[src/rtl/jpeg_frame_ctrl.sv]
// Frame-level sequencer for the JPEG encode path: spaces encoder start pulses,
// counts each frame's bytes from the encoder strobe and watches for stalled frames.
module jpeg_frame_ctrl #(
   parameter int START_LEN      = 4,
   parameter int GAP_CYCLES     = 1024,
   parameter int TIMEOUT_CYCLES = 5_000_000,
   parameter int BYTE_W         = 20
) (
   input  logic              sys_clk,
   input  logic              rst_n,
   input  logic              trig,
   input  logic              cont_en,
   input  logic              send_data_vaild,
   input  logic              send_data_last,
   output logic              enc_start,
   output logic              busy,
   output logic              frame_done,
   output logic [BYTE_W-1:0] frame_bytes,
   output logic [15:0]       frame_cnt,
   output logic              timeout_err
);

   localparam int PH_MAX = (START_LEN > GAP_CYCLES) ? START_LEN : GAP_CYCLES;
   localparam int PH_W   = $clog2(PH_MAX + 1);
   localparam int WD_W   = $clog2(TIMEOUT_CYCLES);

   localparam logic [PH_W-1:0] START_LAST = PH_W'(START_LEN - 1);
   localparam logic [PH_W-1:0] GAP_LAST   = PH_W'(GAP_CYCLES - 1);
   localparam logic [WD_W-1:0] WD_LAST    = WD_W'(TIMEOUT_CYCLES - 1);

   typedef enum logic [2:0] {
      S_IDLE,
      S_START,
      S_RUN,
      S_DONE,
      S_GAP
   } state_t;

   state_t            state;
   logic              trig_q;
   logic              trig_q_d;
   logic              pend;
   logic [PH_W-1:0]   phase_cnt;
   logic [WD_W-1:0]   wdog_cnt;
   logic [BYTE_W-1:0] byte_cnt;

   logic              trig_edge;
   logic              last_beat;
   logic [BYTE_W-1:0] byte_inc;

   // Rising edge is seen on the registered copy, so a start lands one clock after it is sampled.
   always_comb begin
      trig_edge = trig_q & ~trig_q_d;
      last_beat = send_data_vaild & send_data_last;
      byte_inc  = (&byte_cnt) ? byte_cnt : byte_cnt + BYTE_W'(1);
   end

   always_ff @(posedge sys_clk or negedge rst_n) begin
      if (!rst_n) begin
         state       <= S_IDLE;
         trig_q      <= 1'b0;
         trig_q_d    <= 1'b0;
         pend        <= 1'b0;
         phase_cnt   <= '0;
         wdog_cnt    <= '0;
         byte_cnt    <= '0;
         enc_start   <= 1'b0;
         busy        <= 1'b0;
         frame_done  <= 1'b0;
         frame_bytes <= '0;
         frame_cnt   <= '0;
         timeout_err <= 1'b0;
      end else begin
         trig_q     <= trig;
         trig_q_d   <= trig_q;
         frame_done <= 1'b0;

         // Only one request can be remembered while a frame is in flight.
         if (trig_edge && state != S_IDLE) begin
            pend <= 1'b1;
         end

         case (state)
            S_IDLE: begin
               if (trig_edge || cont_en || pend) begin
                  state       <= S_START;
                  enc_start   <= 1'b1;
                  busy        <= 1'b1;
                  phase_cnt   <= '0;
                  wdog_cnt    <= '0;
                  byte_cnt    <= '0;
                  timeout_err <= 1'b0;
                  pend        <= 1'b0;
               end
            end

            S_START: begin
               if (last_beat) begin
                  state       <= S_DONE;
                  enc_start   <= 1'b0;
                  byte_cnt    <= byte_inc;
                  frame_done  <= 1'b1;
                  frame_bytes <= byte_inc;
                  frame_cnt   <= frame_cnt + 16'd1;
               end else begin
                  if (send_data_vaild) begin
                     byte_cnt <= byte_inc;
                  end
                  if (phase_cnt == START_LAST) begin
                     state     <= S_RUN;
                     enc_start <= 1'b0;
                     wdog_cnt  <= '0;
                  end else begin
                     phase_cnt <= phase_cnt + PH_W'(1);
                  end
               end
            end

            S_RUN: begin
               if (last_beat) begin
                  state       <= S_DONE;
                  byte_cnt    <= byte_inc;
                  frame_done  <= 1'b1;
                  frame_bytes <= byte_inc;
                  frame_cnt   <= frame_cnt + 16'd1;
               end else if (send_data_vaild) begin
                  byte_cnt <= byte_inc;
                  wdog_cnt <= '0;
               end else if (wdog_cnt == WD_LAST) begin
                  // A stalled frame is abandoned without touching the completed-frame outputs.
                  state       <= S_GAP;
                  phase_cnt   <= '0;
                  timeout_err <= 1'b1;
               end else begin
                  wdog_cnt <= wdog_cnt + WD_W'(1);
               end
            end

            S_DONE: begin
               state     <= S_GAP;
               phase_cnt <= '0;
            end

            S_GAP: begin
               if (phase_cnt == GAP_LAST) begin
                  state <= S_IDLE;
                  busy  <= 1'b0;
               end else begin
                  phase_cnt <= phase_cnt + PH_W'(1);
               end
            end

            default: begin
               state     <= S_IDLE;
               enc_start <= 1'b0;
               busy      <= 1'b0;
            end
         endcase
      end
   end

endmodule

[config.mk]
export PLATFORM = asap7
export DESIGN_NAME = jpeg_frame_ctrl
export DESIGN_NICKNAME = d
export VERILOG_FILES = /design/src/rtl/jpeg_frame_ctrl.sv
export SDC_FILE = /design/constraint.sdc
export NUM_CORES = 1
export LEC_CHECK = 0
export BUFFER_PORTS_ARGS = -buffer_cell BUFx2_ASAP7_75t_R
export CORE_MARGIN = 1
export CORE_UTILIZATION = 29
export CORNER = TC
export DETAILED_ROUTE_END_ITERATION = 16
export PLACE_DENSITY = 0.46
export SYNTH_ARGS = -nofsm -noshare
export SYNTH_HDL_FRONTEND = slang
export SYNTH_SLANG_ARGS = --single-unit
[constraint.sdc]
# times in ps, capacitances in fF
create_clock -name sys_clk -period 350 [get_ports sys_clk]
set_input_delay 17.5 -clock sys_clk [delete_from_list [all_inputs] [get_ports sys_clk]]
set_output_delay 17.5 -clock sys_clk [all_outputs]
set_load 0.5 [all_outputs]
==> results.toml, run 1 <==
[status]
outcome = "complete, no violations"

[timing]
final.min_clock_period_ps = 341
final_skew_ps = 7.32
finalWorstSetupSlack_ps = 9.24
final-hold-violation-count = 0
finalSetupViolations = 0
whs_ps = 6.28
maximum_clock_frequency_mhz = 2930
post-route-period-util_pct = 97.4
rsz0062_at_grt = "no"
max_slew.worst_pin.slew_ps = 195
final.setup.tns_ps = 0
worst_slew_margin_rel_pct = 39.2
final-max-slew-violation-count = 0

[routing]
wl_final_um = 1790
topRoutingLayerUsed = "M5"
detail-route-antenna-nets = 0
via_count = 6083
detail_route.drc_violations = 0
vias_per_cell = 6.60
drt_first_pass_iters = 3
wire_per_inst_um = 1.94
wl_m4_um = 92
wire_length_on_m3_um = 954
drt_iter0_drc = 115
routedLengthm2_um = 716

[finish]
insertedDiodeCount = 0
nets = 799
final_layout_size_suffix_gt1_share_pct = 30.6
layout.core_utilization_pct = 35.7
syn_to_final_growth_pct = 20.8

[global_route]
grt_usage_pct = 6.10
grt_start_max_net_pins = 45
grt-ovfl-total = 0
grt_first_pass_wirelength_um = 2860
grt_pass1_vias = 5812

[synthesis]
ys_async_sr_fraction_pct = 100
synth_cells = 598
synth_top_cells_by_count = "DFFASRHQNx1 (100), INVx1 (93), OR3x1 (52)"
synth.yosys.warnings = 1
post-synth-top-count-cell = "DFFASRHQNx1"
synth_top_area_share_pct = 45.2
yosysSeqAreaShare_pct = 45.2
syn_area_um2 = 83.9
ys_seq_elements = 100
syn_avg_cell_area_um2 = 0.140
synth_top_cells_by_area = "DFFASRHQNx1 (45%), OR3x1 (5.4%), OA21x2 (5.4%)"
ys.flop_type = "DFFASRHQNx1"
synth.lib_cells_used.distinct = 33
synth_top_cell_by_area = "DFFASRHQNx1"

[floorplanning]
die_area_um2 = 361
floorplan.die.height_um = 19.0
floorplan.rows = 62
die_width_um = 19.0
ios = 46
initial_core_util_pct = 29.6
coreArea_um2 = 284

[clock_network]
cts_tree = "done"
clk_latency_ps = 71
clock_tree.htree_level_count = 3
clkSlewWorstSetupHoldPaths_ps = 33
cts-root-to-sink-buffers = 2
post_cts_resized = 0
cts.sinks = 100
root_driver = "BUFx4"
cts_inserted_buffers = 9

[power]
power_report.internal_total_mw = 0.755
power_switching_share_pct = 41.5
power.clock.fraction_pct = 16.2
power.density_nw_per_um2 = 12700
seqPwrFrac_pct = 30.3
p_comb_share_pct = 53.5
power_leakage_nw = 76.1
worst_case_vdd_ir_drop_v = 0.00328
power_switching_mw = 0.535

[placement]
detailedPlacementHpwl_um = 1300
place_ws_ps = 15.0
count_of_input_and_output_buffers = 45
routabilityCongestion = 0.547

[critical_path]
endpoint_kind = "register"
crit_slowest_cell = "DFFASRHQNx1"
crit_path_cell_trace = "OR5x1 -> OR4x1 -> NOR2x1 -> AO221x1 -> BUFx6f -> NOR2x1 -> AO221x1"
worst_path_dominant_cell_family = "simple AND/OR/NAND/NOR gates"
critical_path_buf_inv_count = 1
worst_setup_path_start_kind = "register"
critPathMaxFanout = 13
worst-setup-path-type = "reg -> reg"
cp.arrival_ps = 404
critPathRequiredTime_ps = 414
critPathMaxStageDelay_ps = 82

[job]
drv_cap = 0

[hold_path]
min_delay_path_class = "in -> async"
[path summary, 6_finish.rpt]
path / from / end / slack (ps) / cells past startpoint
min in group sys_clk: send_data_last / state[2] / 12 / 4
max: phase_cnt[0] / phase_cnt[3] / 9 / 7
min: rst_n / timeout_err / 6 / 5
max in group asynchronous: rst_n / frame_bytes[13] / 259 / 5
min reg2reg: trig_q / trig_q_d / 53 / 1
max reg2reg: phase_cnt[0] / phase_cnt[3] / 9 / 7
[layout by cell type, fill, tap and decap left out, drive strengths merged, types with 11 or more instances in the layout]
cell         n
XNOR2       24
NAND2       18
OR4         15
OR3         52
BUF        124
NOR2        30
INV         96
AND4        11
OR5         14
OR2         13
OAI21       17
OA21        44
DFFASRHQN  100
AOI21       19
TIEHI      100
AO21        30
AND2        27
AND3        13
[state kept, by name (all words and copies together), names as in the netlist]
signal / cells
wdog_cnt: 23
byte_cnt: 20
frame_bytes: 20
frame_cnt: 16
phase_cnt: 11
state: 3
busy: 1
enc_start: 1
frame_done: 1
pend: 1
timeout_err: 1
trig_q: 1
trig_q_d: 1
[per-stage QoR]
stage / total power [mW] / std cells / area (um^2)
6_report: 1.29 / 922 / 101
5_1_grt: 1.35 / 922 / 101
4_1_cts: 1.30 / 922 / 101
3_5_place_dp: 1.09 / 898 / 98.4
3_3_place_gp: 1.09 / 898 / 98.4
2_1_floorplan: 0.920 / 697 / 88.3
[tightest hold or removal path, cell delays in order]
cell    delay, ps
BUFx2          13
BUFx2          16
BUFx2          16
BUFx3          19
BUFx6f         29
[cell families after synthesis]
| logic type | after synthesis | share of synthesized area [%] |
|---|---|---|
| AO/OA/AOI/OAI | 145 | 19.0 |
| XOR/XNOR | 26 | 5.02 |
| other | 1 | 0.0521 |
| flip-flops | 100 | 45.2 |
| buffers and inverters | 121 | 7.54 |
| AND/OR/NAND/NOR | 205 | 23.2 |
[power groups by stage]
stage | Sequential, mW | Clock, mW | Combinational (mW)
CTS | 0.392 | 0.216 | 0.697
global placement | 0.400 | 0 | 0.690
floorplan | 0.395 | 0 | 0.526
detailed placement | 0.401 | 0 | 0.693
global route | 0.395 | 0.227 | 0.729
finish | 0.391 | 0.209 | 0.691
[routing by layer]
metal,up-vias,GRT usage [%]
M1,2334,-
M2,3483,13.3
M3,228,13.4
M4,38,1.59
M5,0,1.22
M6,0,0
M7,-,0
[final cells by class]
cell class              instances  area [um^2]
inverters                      93         4.07
tie cells                     100         4.37
clock buffers                  11         1.30
repair buffers                113         9.42
well taps                     124         3.62
multi-input cells             376         39.6
clock inverters                 5         1.02
flip-flops and latches        100         37.9
fillers                      1379          183
[timing repair]
| action | in CTS | in global routing |
|---|---|---|
| hold buffers | 8 | 0 |
| setup buffers | 0 | 0 |
| hold endpoints to repair | 45 | 0 |
Power figures use the tool's default switching activity.
==> inputs of run 2 (changes only) <==
--- a/config.mk
+++ b/config.mk
@@ -6,10 +6,12 @@
 export NUM_CORES = 1
 export LEC_CHECK = 0
 export BUFFER_PORTS_ARGS = -buffer_cell BUFx2_ASAP7_75t_R
+export CORE_ASPECT_RATIO = 0.75
 export CORE_MARGIN = 1
 export CORE_UTILIZATION = 29
 export CORNER = TC
 export DETAILED_ROUTE_END_ITERATION = 16
+export GPL_ROUTABILITY_DRIVEN = 0
 export PLACE_DENSITY = 0.46
 export SYNTH_ARGS = -nofsm -noshare
 export SYNTH_HDL_FRONTEND = slang
==> run 2 against run 1 <==
Against the previous run:
- via count up 1.1%
- die area up 0.20%
- worst setup slack lost 1.1 ps
- final cell count is 2.1% lower
- clock skew is 0.38 ps higher
- sequential power about the same
- clock power is 5% lower
- global-route usage is 0.12 points higher
- first-iteration DRC count rose by 68%
- design area fell by 0.76%
- power is 0.40% lower
- hold slack better by 5.1 ps
- largest cell class unchanged
- largest power group unchanged
==> results.toml, run 2 (same netlist as run 1, synthesis figures left out) <==
[critical_path]
cp.arrival_ps = 394
crit_path_frequent_cell = "OR5x1"
critPathRequiredTime_ps = 403
crit_path_cell_trace = "OR5x1 -> BUFx3 -> OR5x1 -> OR2x2 -> INVx1 -> AND4x1 -> AO21x1"
worst_setup_path_start_kind = "register"
worst_path_dominant_cell_family = "simple AND/OR/NAND/NOR gates"
critPathMaxStageDelay_ps = 68
worst-setup-path-type = "reg -> reg"
critPathMaxFanout = 7
crit_slowest_cell = "DFFASRHQNx1"
critical_path_buf_inv_count = 2
endpoint_kind = "register"

[placement]
placed_cells_incl_taps = 874
dpl_cell_area_um2 = 97.3
count_of_input_and_output_buffers = 45
detailedPlacementHpwl_um = 1300

[global_route]
grt_start_max_net_pins = 53
grt_pass1_vias = 5696
grt-ovfl-total = 0
grt_first_pass_wirelength_um = 2900
grt_usage_pct = 6.22

[finish]
layout_top_registers = "wdog_cnt: 23 flops, byte_cnt: 20 flops, frame_bytes: 20 flops"
largest_register_ffs = 23
layout.core_utilization_pct = 35.2
syn_to_final_growth_pct = 19.8
finalNonFillerCells = 903
layout.area.seq_um2 = 37.9
final_cell_area_um2 = 101
insertedDiodeCount = 0
nets = 796
nFillCells = 1395
final_layout_size_suffix_gt1_share_pct = 30.7
multiInputGateArea_um2 = 39.7
layout_common_cells = "DFFASRHQNx1 (100), TIEHIx1 (100), INVx1 (93)"
registers.top_by_ff_count = "wdog_cnt"

[hold_path]
min_delay_path_class = "in -> reg"

[floorplanning]
die_width_um = 21.6
coreArea_um2 = 286
floorplan.rows = 54
initial_core_util_pct = 29.4
ios = 46
die_area_um2 = 362
floorplan.die.height_um = 16.7

[timing]
max_slew.worst_pin.slew_ps = 234
post-route-period-util_pct = 97.7
final-hold-violation-count = 0
final.setup.tns_ps = 0
final_skew_ps = 7.71
rsz0062_at_grt = "no"
final-max-slew-violation-count = 0
maximum_clock_frequency_mhz = 2930
final.min_clock_period_ps = 342
finalSetupViolations = 0
worst_slew_margin_rel_pct = 26.9

[routing]
via_count = 6149
detail-route-antenna-nets = 0
wire_length_on_m3_um = 853
wl_m4_um = 125
routedLengthm2_um = 783
vias_per_cell = 6.81
wl_final_um = 1810
drt_first_pass_iters = 4
wire_per_inst_um = 2.00
drt_iter0_drc = 193
detail_route.drc_violations = 0

[power]
power_leakage_nw = 75.4
p_comb_share_pct = 54.2
seqPwrFrac_pct = 30.3
power_switching_share_pct = 41.7
power_report.internal_total_mw = 0.749
power.density_nw_per_um2 = 12800
power_switching_mw = 0.536
finalPower_mw = 1.29
power.clock.fraction_pct = 15.5
worst_case_vdd_ir_drop_v = 0.00351

[clock_network]
clk_latency_ps = 71
cts_tree = "done"
cts-root-to-sink-buffers = 2
root_driver = "BUFx4"
clkSlewWorstSetupHoldPaths_ps = 32
cts_inserted_buffers = 9
cts.sinks = 100
clock_tree.htree_level_count = 3

[job]
drv_cap = 0

[status]
outcome = "complete, no violations"
-- run 2: per-layer routing --
metal  GRT usage [%]  up-vias  part of all wire (%)
M7                 0        -                     0
M2              15.4     3538                    43
M3              11.8      242                    47
M1                 -     2327                     -
M5              1.56        0                   2.4
M6                 0        0                     0
M4              1.72       42                   6.9
-- run 2: final cells by class --
cell class / count / share of cell area, %
Clock buffer: 10 / 1.09
Clock inverter: 6 / 1.07
Inverter: 93 / 4.05
Multi-Input combinational cell: 376 / 39.5
Sequential cell: 100 / 37.7
Tap cell: 108 / 3.13
Tie cell: 100 / 4.35
Timing Repair Buffer: 110 / 9.16
-- run 2: path summary, 6_finish.rpt --
check	from	to	slack [ps]	cells after the start
min in group asynchronous	rst_n	wdog_cnt[2]	12	5
min reg2reg	frame_bytes[8]	frame_bytes[8]	56	1
min	trig	trig_q	11	5
max in group asynchronous	rst_n	byte_cnt[16]	242	5
max	wdog_cnt[4]	wdog_cnt[12]	8	7
max reg2reg	wdog_cnt[4]	wdog_cnt[12]	8	7
-- run 2: repair_timing --
action | CTS | global route
setup buffers | 1 | 4
hold endpoints to repair | 49 | 0
resized for setup | 0 | 3
hold buffers | 8 | 0
setup endpoints to repair | 1 | 14
-- run 2: metrics by stage --
stage / hold WS (ps) / setup WS [ps]
floorplan: -3.66 / 2.87
global placement: 22.9 / 7.88
detailed placement: 23.0 / 6.00
CTS: 6.66 / 0.371
global route: 7.06 / 0.0175
finish: 11.3 / 8.19
-- run 2: worst register-to-register path, delay by kind of cell, from the launching register on --
family | cells | stage delay, ps
and+or+nand+nor | 4 | 196
DFF | 1 | 68
buffers and inverters | 2 | 45
AOI/OAI and AO/OA | 1 | 17
-- run 2: power by group through the flow --
| stage | logic (mW) | clock network [mW] | registers, mW |
|---|---|---|---|
| after floorplan | 0.526 | 0 | 0.395 |
| after global placement | 0.692 | 0 | 0.400 |
| after detailed placement | 0.695 | 0 | 0.400 |
| after CTS | 0.699 | 0.207 | 0.391 |
| after global routing | 0.737 | 0.214 | 0.395 |
| final | 0.696 | 0.199 | 0.390 |
==> inputs of run 3 (changes only) <==
--- a/config.mk
+++ b/config.mk
@@ -6,13 +6,16 @@
 export NUM_CORES = 1
 export LEC_CHECK = 0
 export BUFFER_PORTS_ARGS = -buffer_cell BUFx2_ASAP7_75t_R
+export CELL_PAD_IN_SITES_DETAIL_PLACEMENT = 1
+export CELL_PAD_IN_SITES_GLOBAL_PLACEMENT = 2
 export CORE_ASPECT_RATIO = 0.75
 export CORE_MARGIN = 1
 export CORE_UTILIZATION = 29
 export CORNER = TC
 export DETAILED_ROUTE_END_ITERATION = 16
 export GPL_ROUTABILITY_DRIVEN = 0
-export PLACE_DENSITY = 0.46
+export PLACE_DENSITY = 0.62
+export RECOVER_POWER = 100
 export SYNTH_ARGS = -nofsm -noshare
 export SYNTH_HDL_FRONTEND = slang
 export SYNTH_SLANG_ARGS = --single-unit
==> run 3 against run 2 <==
Against the previous run:
- global-route usage is 0.58 points higher
- combinational power down 1%
- first-iteration DRC count fell by 35%
- count of clock-buffer cells in the layout increased by 2
- design area is essentially flat
- via count down 0.16%
- sequential share of layout area barely moved
- critical path depth stayed put
- final cell count rose by 0.44%
- highest routed layer unchanged
- flip-flop and latch count is the same
- hold slack improved by 2.0 ps
- routed wire length grew 8.4%
==> results.toml, run 3 (same netlist as run 1, synthesis figures left out) <==
[critical_path]
crit_slowest_cell = "DFFASRHQNx1"
critPathRequiredTime_ps = 400
worst_setup_path_start_kind = "register"
worst-setup-path-type = "reg -> reg"
reg2reg_depth = 7
critPathMaxFanout = 5
worst_setup_path_startpoint = "state[2]"
endpoint_kind = "register"
worst_path_dominant_cell_family = "simple AND/OR/NAND/NOR gates"
crit_path_cell_trace = "BUFx6f -> NAND3x1 -> OR5x1 -> OR5x1 -> OR4x1 -> NOR2x1 -> XNOR2x1"
critical_path.reg2reg.endpoint = "frame_cnt[15]"
worstReg2RegStart = "state[2]"
crit_path_frequent_cell = "OR5x1"
cp.arrival_ps = 393
setup.reg_to_reg.worst_slack_ps = 7
crit_end = "frame_cnt[15]"
crit_cells = 7
critical_path_buf_inv_count = 1
critPathMaxStageDelay_ps = 76

[timing]
worst_slew_margin_rel_pct = 27.6
final-hold-violation-count = 0
max_slew.worst_pin.slew_ps = 232
maximum_clock_frequency_mhz = 2920
finalSetupViolations = 0
whs_ps = 13.3
final-max-slew-violation-count = 0
final_skew_ps = 7.48
rsz0062_at_grt = "yes"
final.min_clock_period_ps = 343
post-route-period-util_pct = 97.9

[routing]
vias_per_cell = 6.77
drt_iter0_drc = 126
wire_per_inst_um = 2.16
drt_first_pass_iters = 4
detail_route.drc_violations = 0
via_count = 6139
detail-route-antenna-nets = 0
wl_final_um = 1960

[clock_network]
clock_tree.htree_level_count = 3
cts-root-to-sink-buffers = 2
clkSlewWorstSetupHoldPaths_ps = 31
cts_inserted_buffers = 9
clk_latency_ps = 71
cts.sinks = 100
root_driver = "BUFx4"
cts_tree = "done"

[power]
finalPower_mw = 1.27
power_leakage_nw = 75.4
power_switching_share_pct = 41.7
power_switching_mw = 0.529
p_comb_share_pct = 54.2
power_report.internal_total_mw = 0.740
power.clock.fraction_pct = 15.0
seqPwrFrac_pct = 30.8
power.density_nw_per_um2 = 12600
worst_case_vdd_ir_drop_v = 0.00325

[job]
drv_cap = 0

[floorplanning]
floorplan.rows = 54
coreArea_um2 = 286
ios = 46
die_area_um2 = 362
initial_core_util_pct = 29.4
floorplan.die.height_um = 16.7
die_width_um = 21.6

[global_route]
grt_start_max_net_pins = 45
grt_pass1_vias = 5976
grt_first_pass_wirelength_um = 3140
grt-ovfl-total = 0
grt_usage_pct = 6.79

[placement]
detailedPlacementHpwl_um = 1450
count_of_input_and_output_buffers = 45

[finish]
syn_to_final_growth_pct = 19.7
layout_common_cells = "DFFASRHQNx1 (100), TIEHIx1 (100), INVx1 (93)"
nets = 800
largest_register_ffs = 23
insertedDiodeCount = 0
final_layout_size_suffix_gt1_share_pct = 30.9
registers.top_by_ff_count = "wdog_cnt"
layout_top_registers = "wdog_cnt: 23 flops, byte_cnt: 20 flops, frame_bytes: 20 flops"

[status]
outcome = "complete, no violations"

[hold_path]
min_delay_path_class = "in -> reg"
[run 3: cell count changes in the layout (fill, tap and decap cells not counted), sizes merged]
| cell | change |
|---|---|
| BUF | +6 |
| INV | -2 |
[run 3: layer usage]
layer  GRT usage [%]  part of all wire [%]  wire length [um]  up-vias
M6                 0                     0                 0        0
M4              1.72                   4.4                86       42
M5              1.39                   1.7                33        0
M1                 -                     -                 -     2335
M3              13.0                    48               941      176
M7                 0                     0                 0        -
M2              17.1                    46               896     3586
[run 3: area by class of cell]
| class | count | area (um^2) |
|---|---|---|
| Tie cell | 100 | 4.37 |
| Tap cell | 108 | 3.15 |
| Inverter | 93 | 4.07 |
| Multi-Input combinational cell | 376 | 39.7 |
| Timing Repair Buffer | 114 | 9.29 |
| Sequential cell | 100 | 37.9 |
| Fill cell | 1700 | 185 |
| Clock inverter | 4 | 0.787 |
| Clock buffer | 12 | 1.24 |
[run 3: tightest hold or removal path, stage by stage]
cell	delay, ps
BUFx2	19
NAND2x1	12
OA211x2	31
AO21x1	20
[run 3: worst min-delay path by stage]
stage	startpoint	to	slack, ps	cells after the start
2_1_floorplan	rst_n	busy	-4	0
3_3_place_gp	trig	trig_q	23	1
3_5_place_dp	trig	trig_q	23	1
4_1_cts	trig	trig_q	9	5
5_1_grt	trig	trig_q	6	5
6_report	send_data_last	state[2]	13	4
[run 3: through the flow]
stage / area (um^2) / TNS, ps / util, % / std cells / setup slack [ps]
floorplan: 88.3 / 0 / - / 697 / 2.87
finish: 100 / 0 / 35.2 / 907 / 7.19
detailed placement: 97.8 / 0 / 34.2 / 882 / 6.76
global placement: 97.8 / 0 / 34.2 / 882 / 12.4
CTS: 100 / 0 / 35.1 / 906 / 1.17
global route: 100 / -0.723 / 35.2 / 907 / -0.723
[run 3: power by group through the flow]
stage	clock [mW]	sequential, mW	combinational (mW)
CTS	0.197	0.393	0.692
detailed placement	0	0.402	0.689
finish	0.190	0.392	0.688
global placement	0	0.402	0.683
global route	0.206	0.397	0.730
floorplan	0	0.395	0.526
[run 3: what timing repair did]
action	in CTS	in global routing
hold buffers	8	0
resized for setup	0	2
setup buffers	0	1
endpoints found under the hold margin	45	0
setup endpoints to repair	0	6
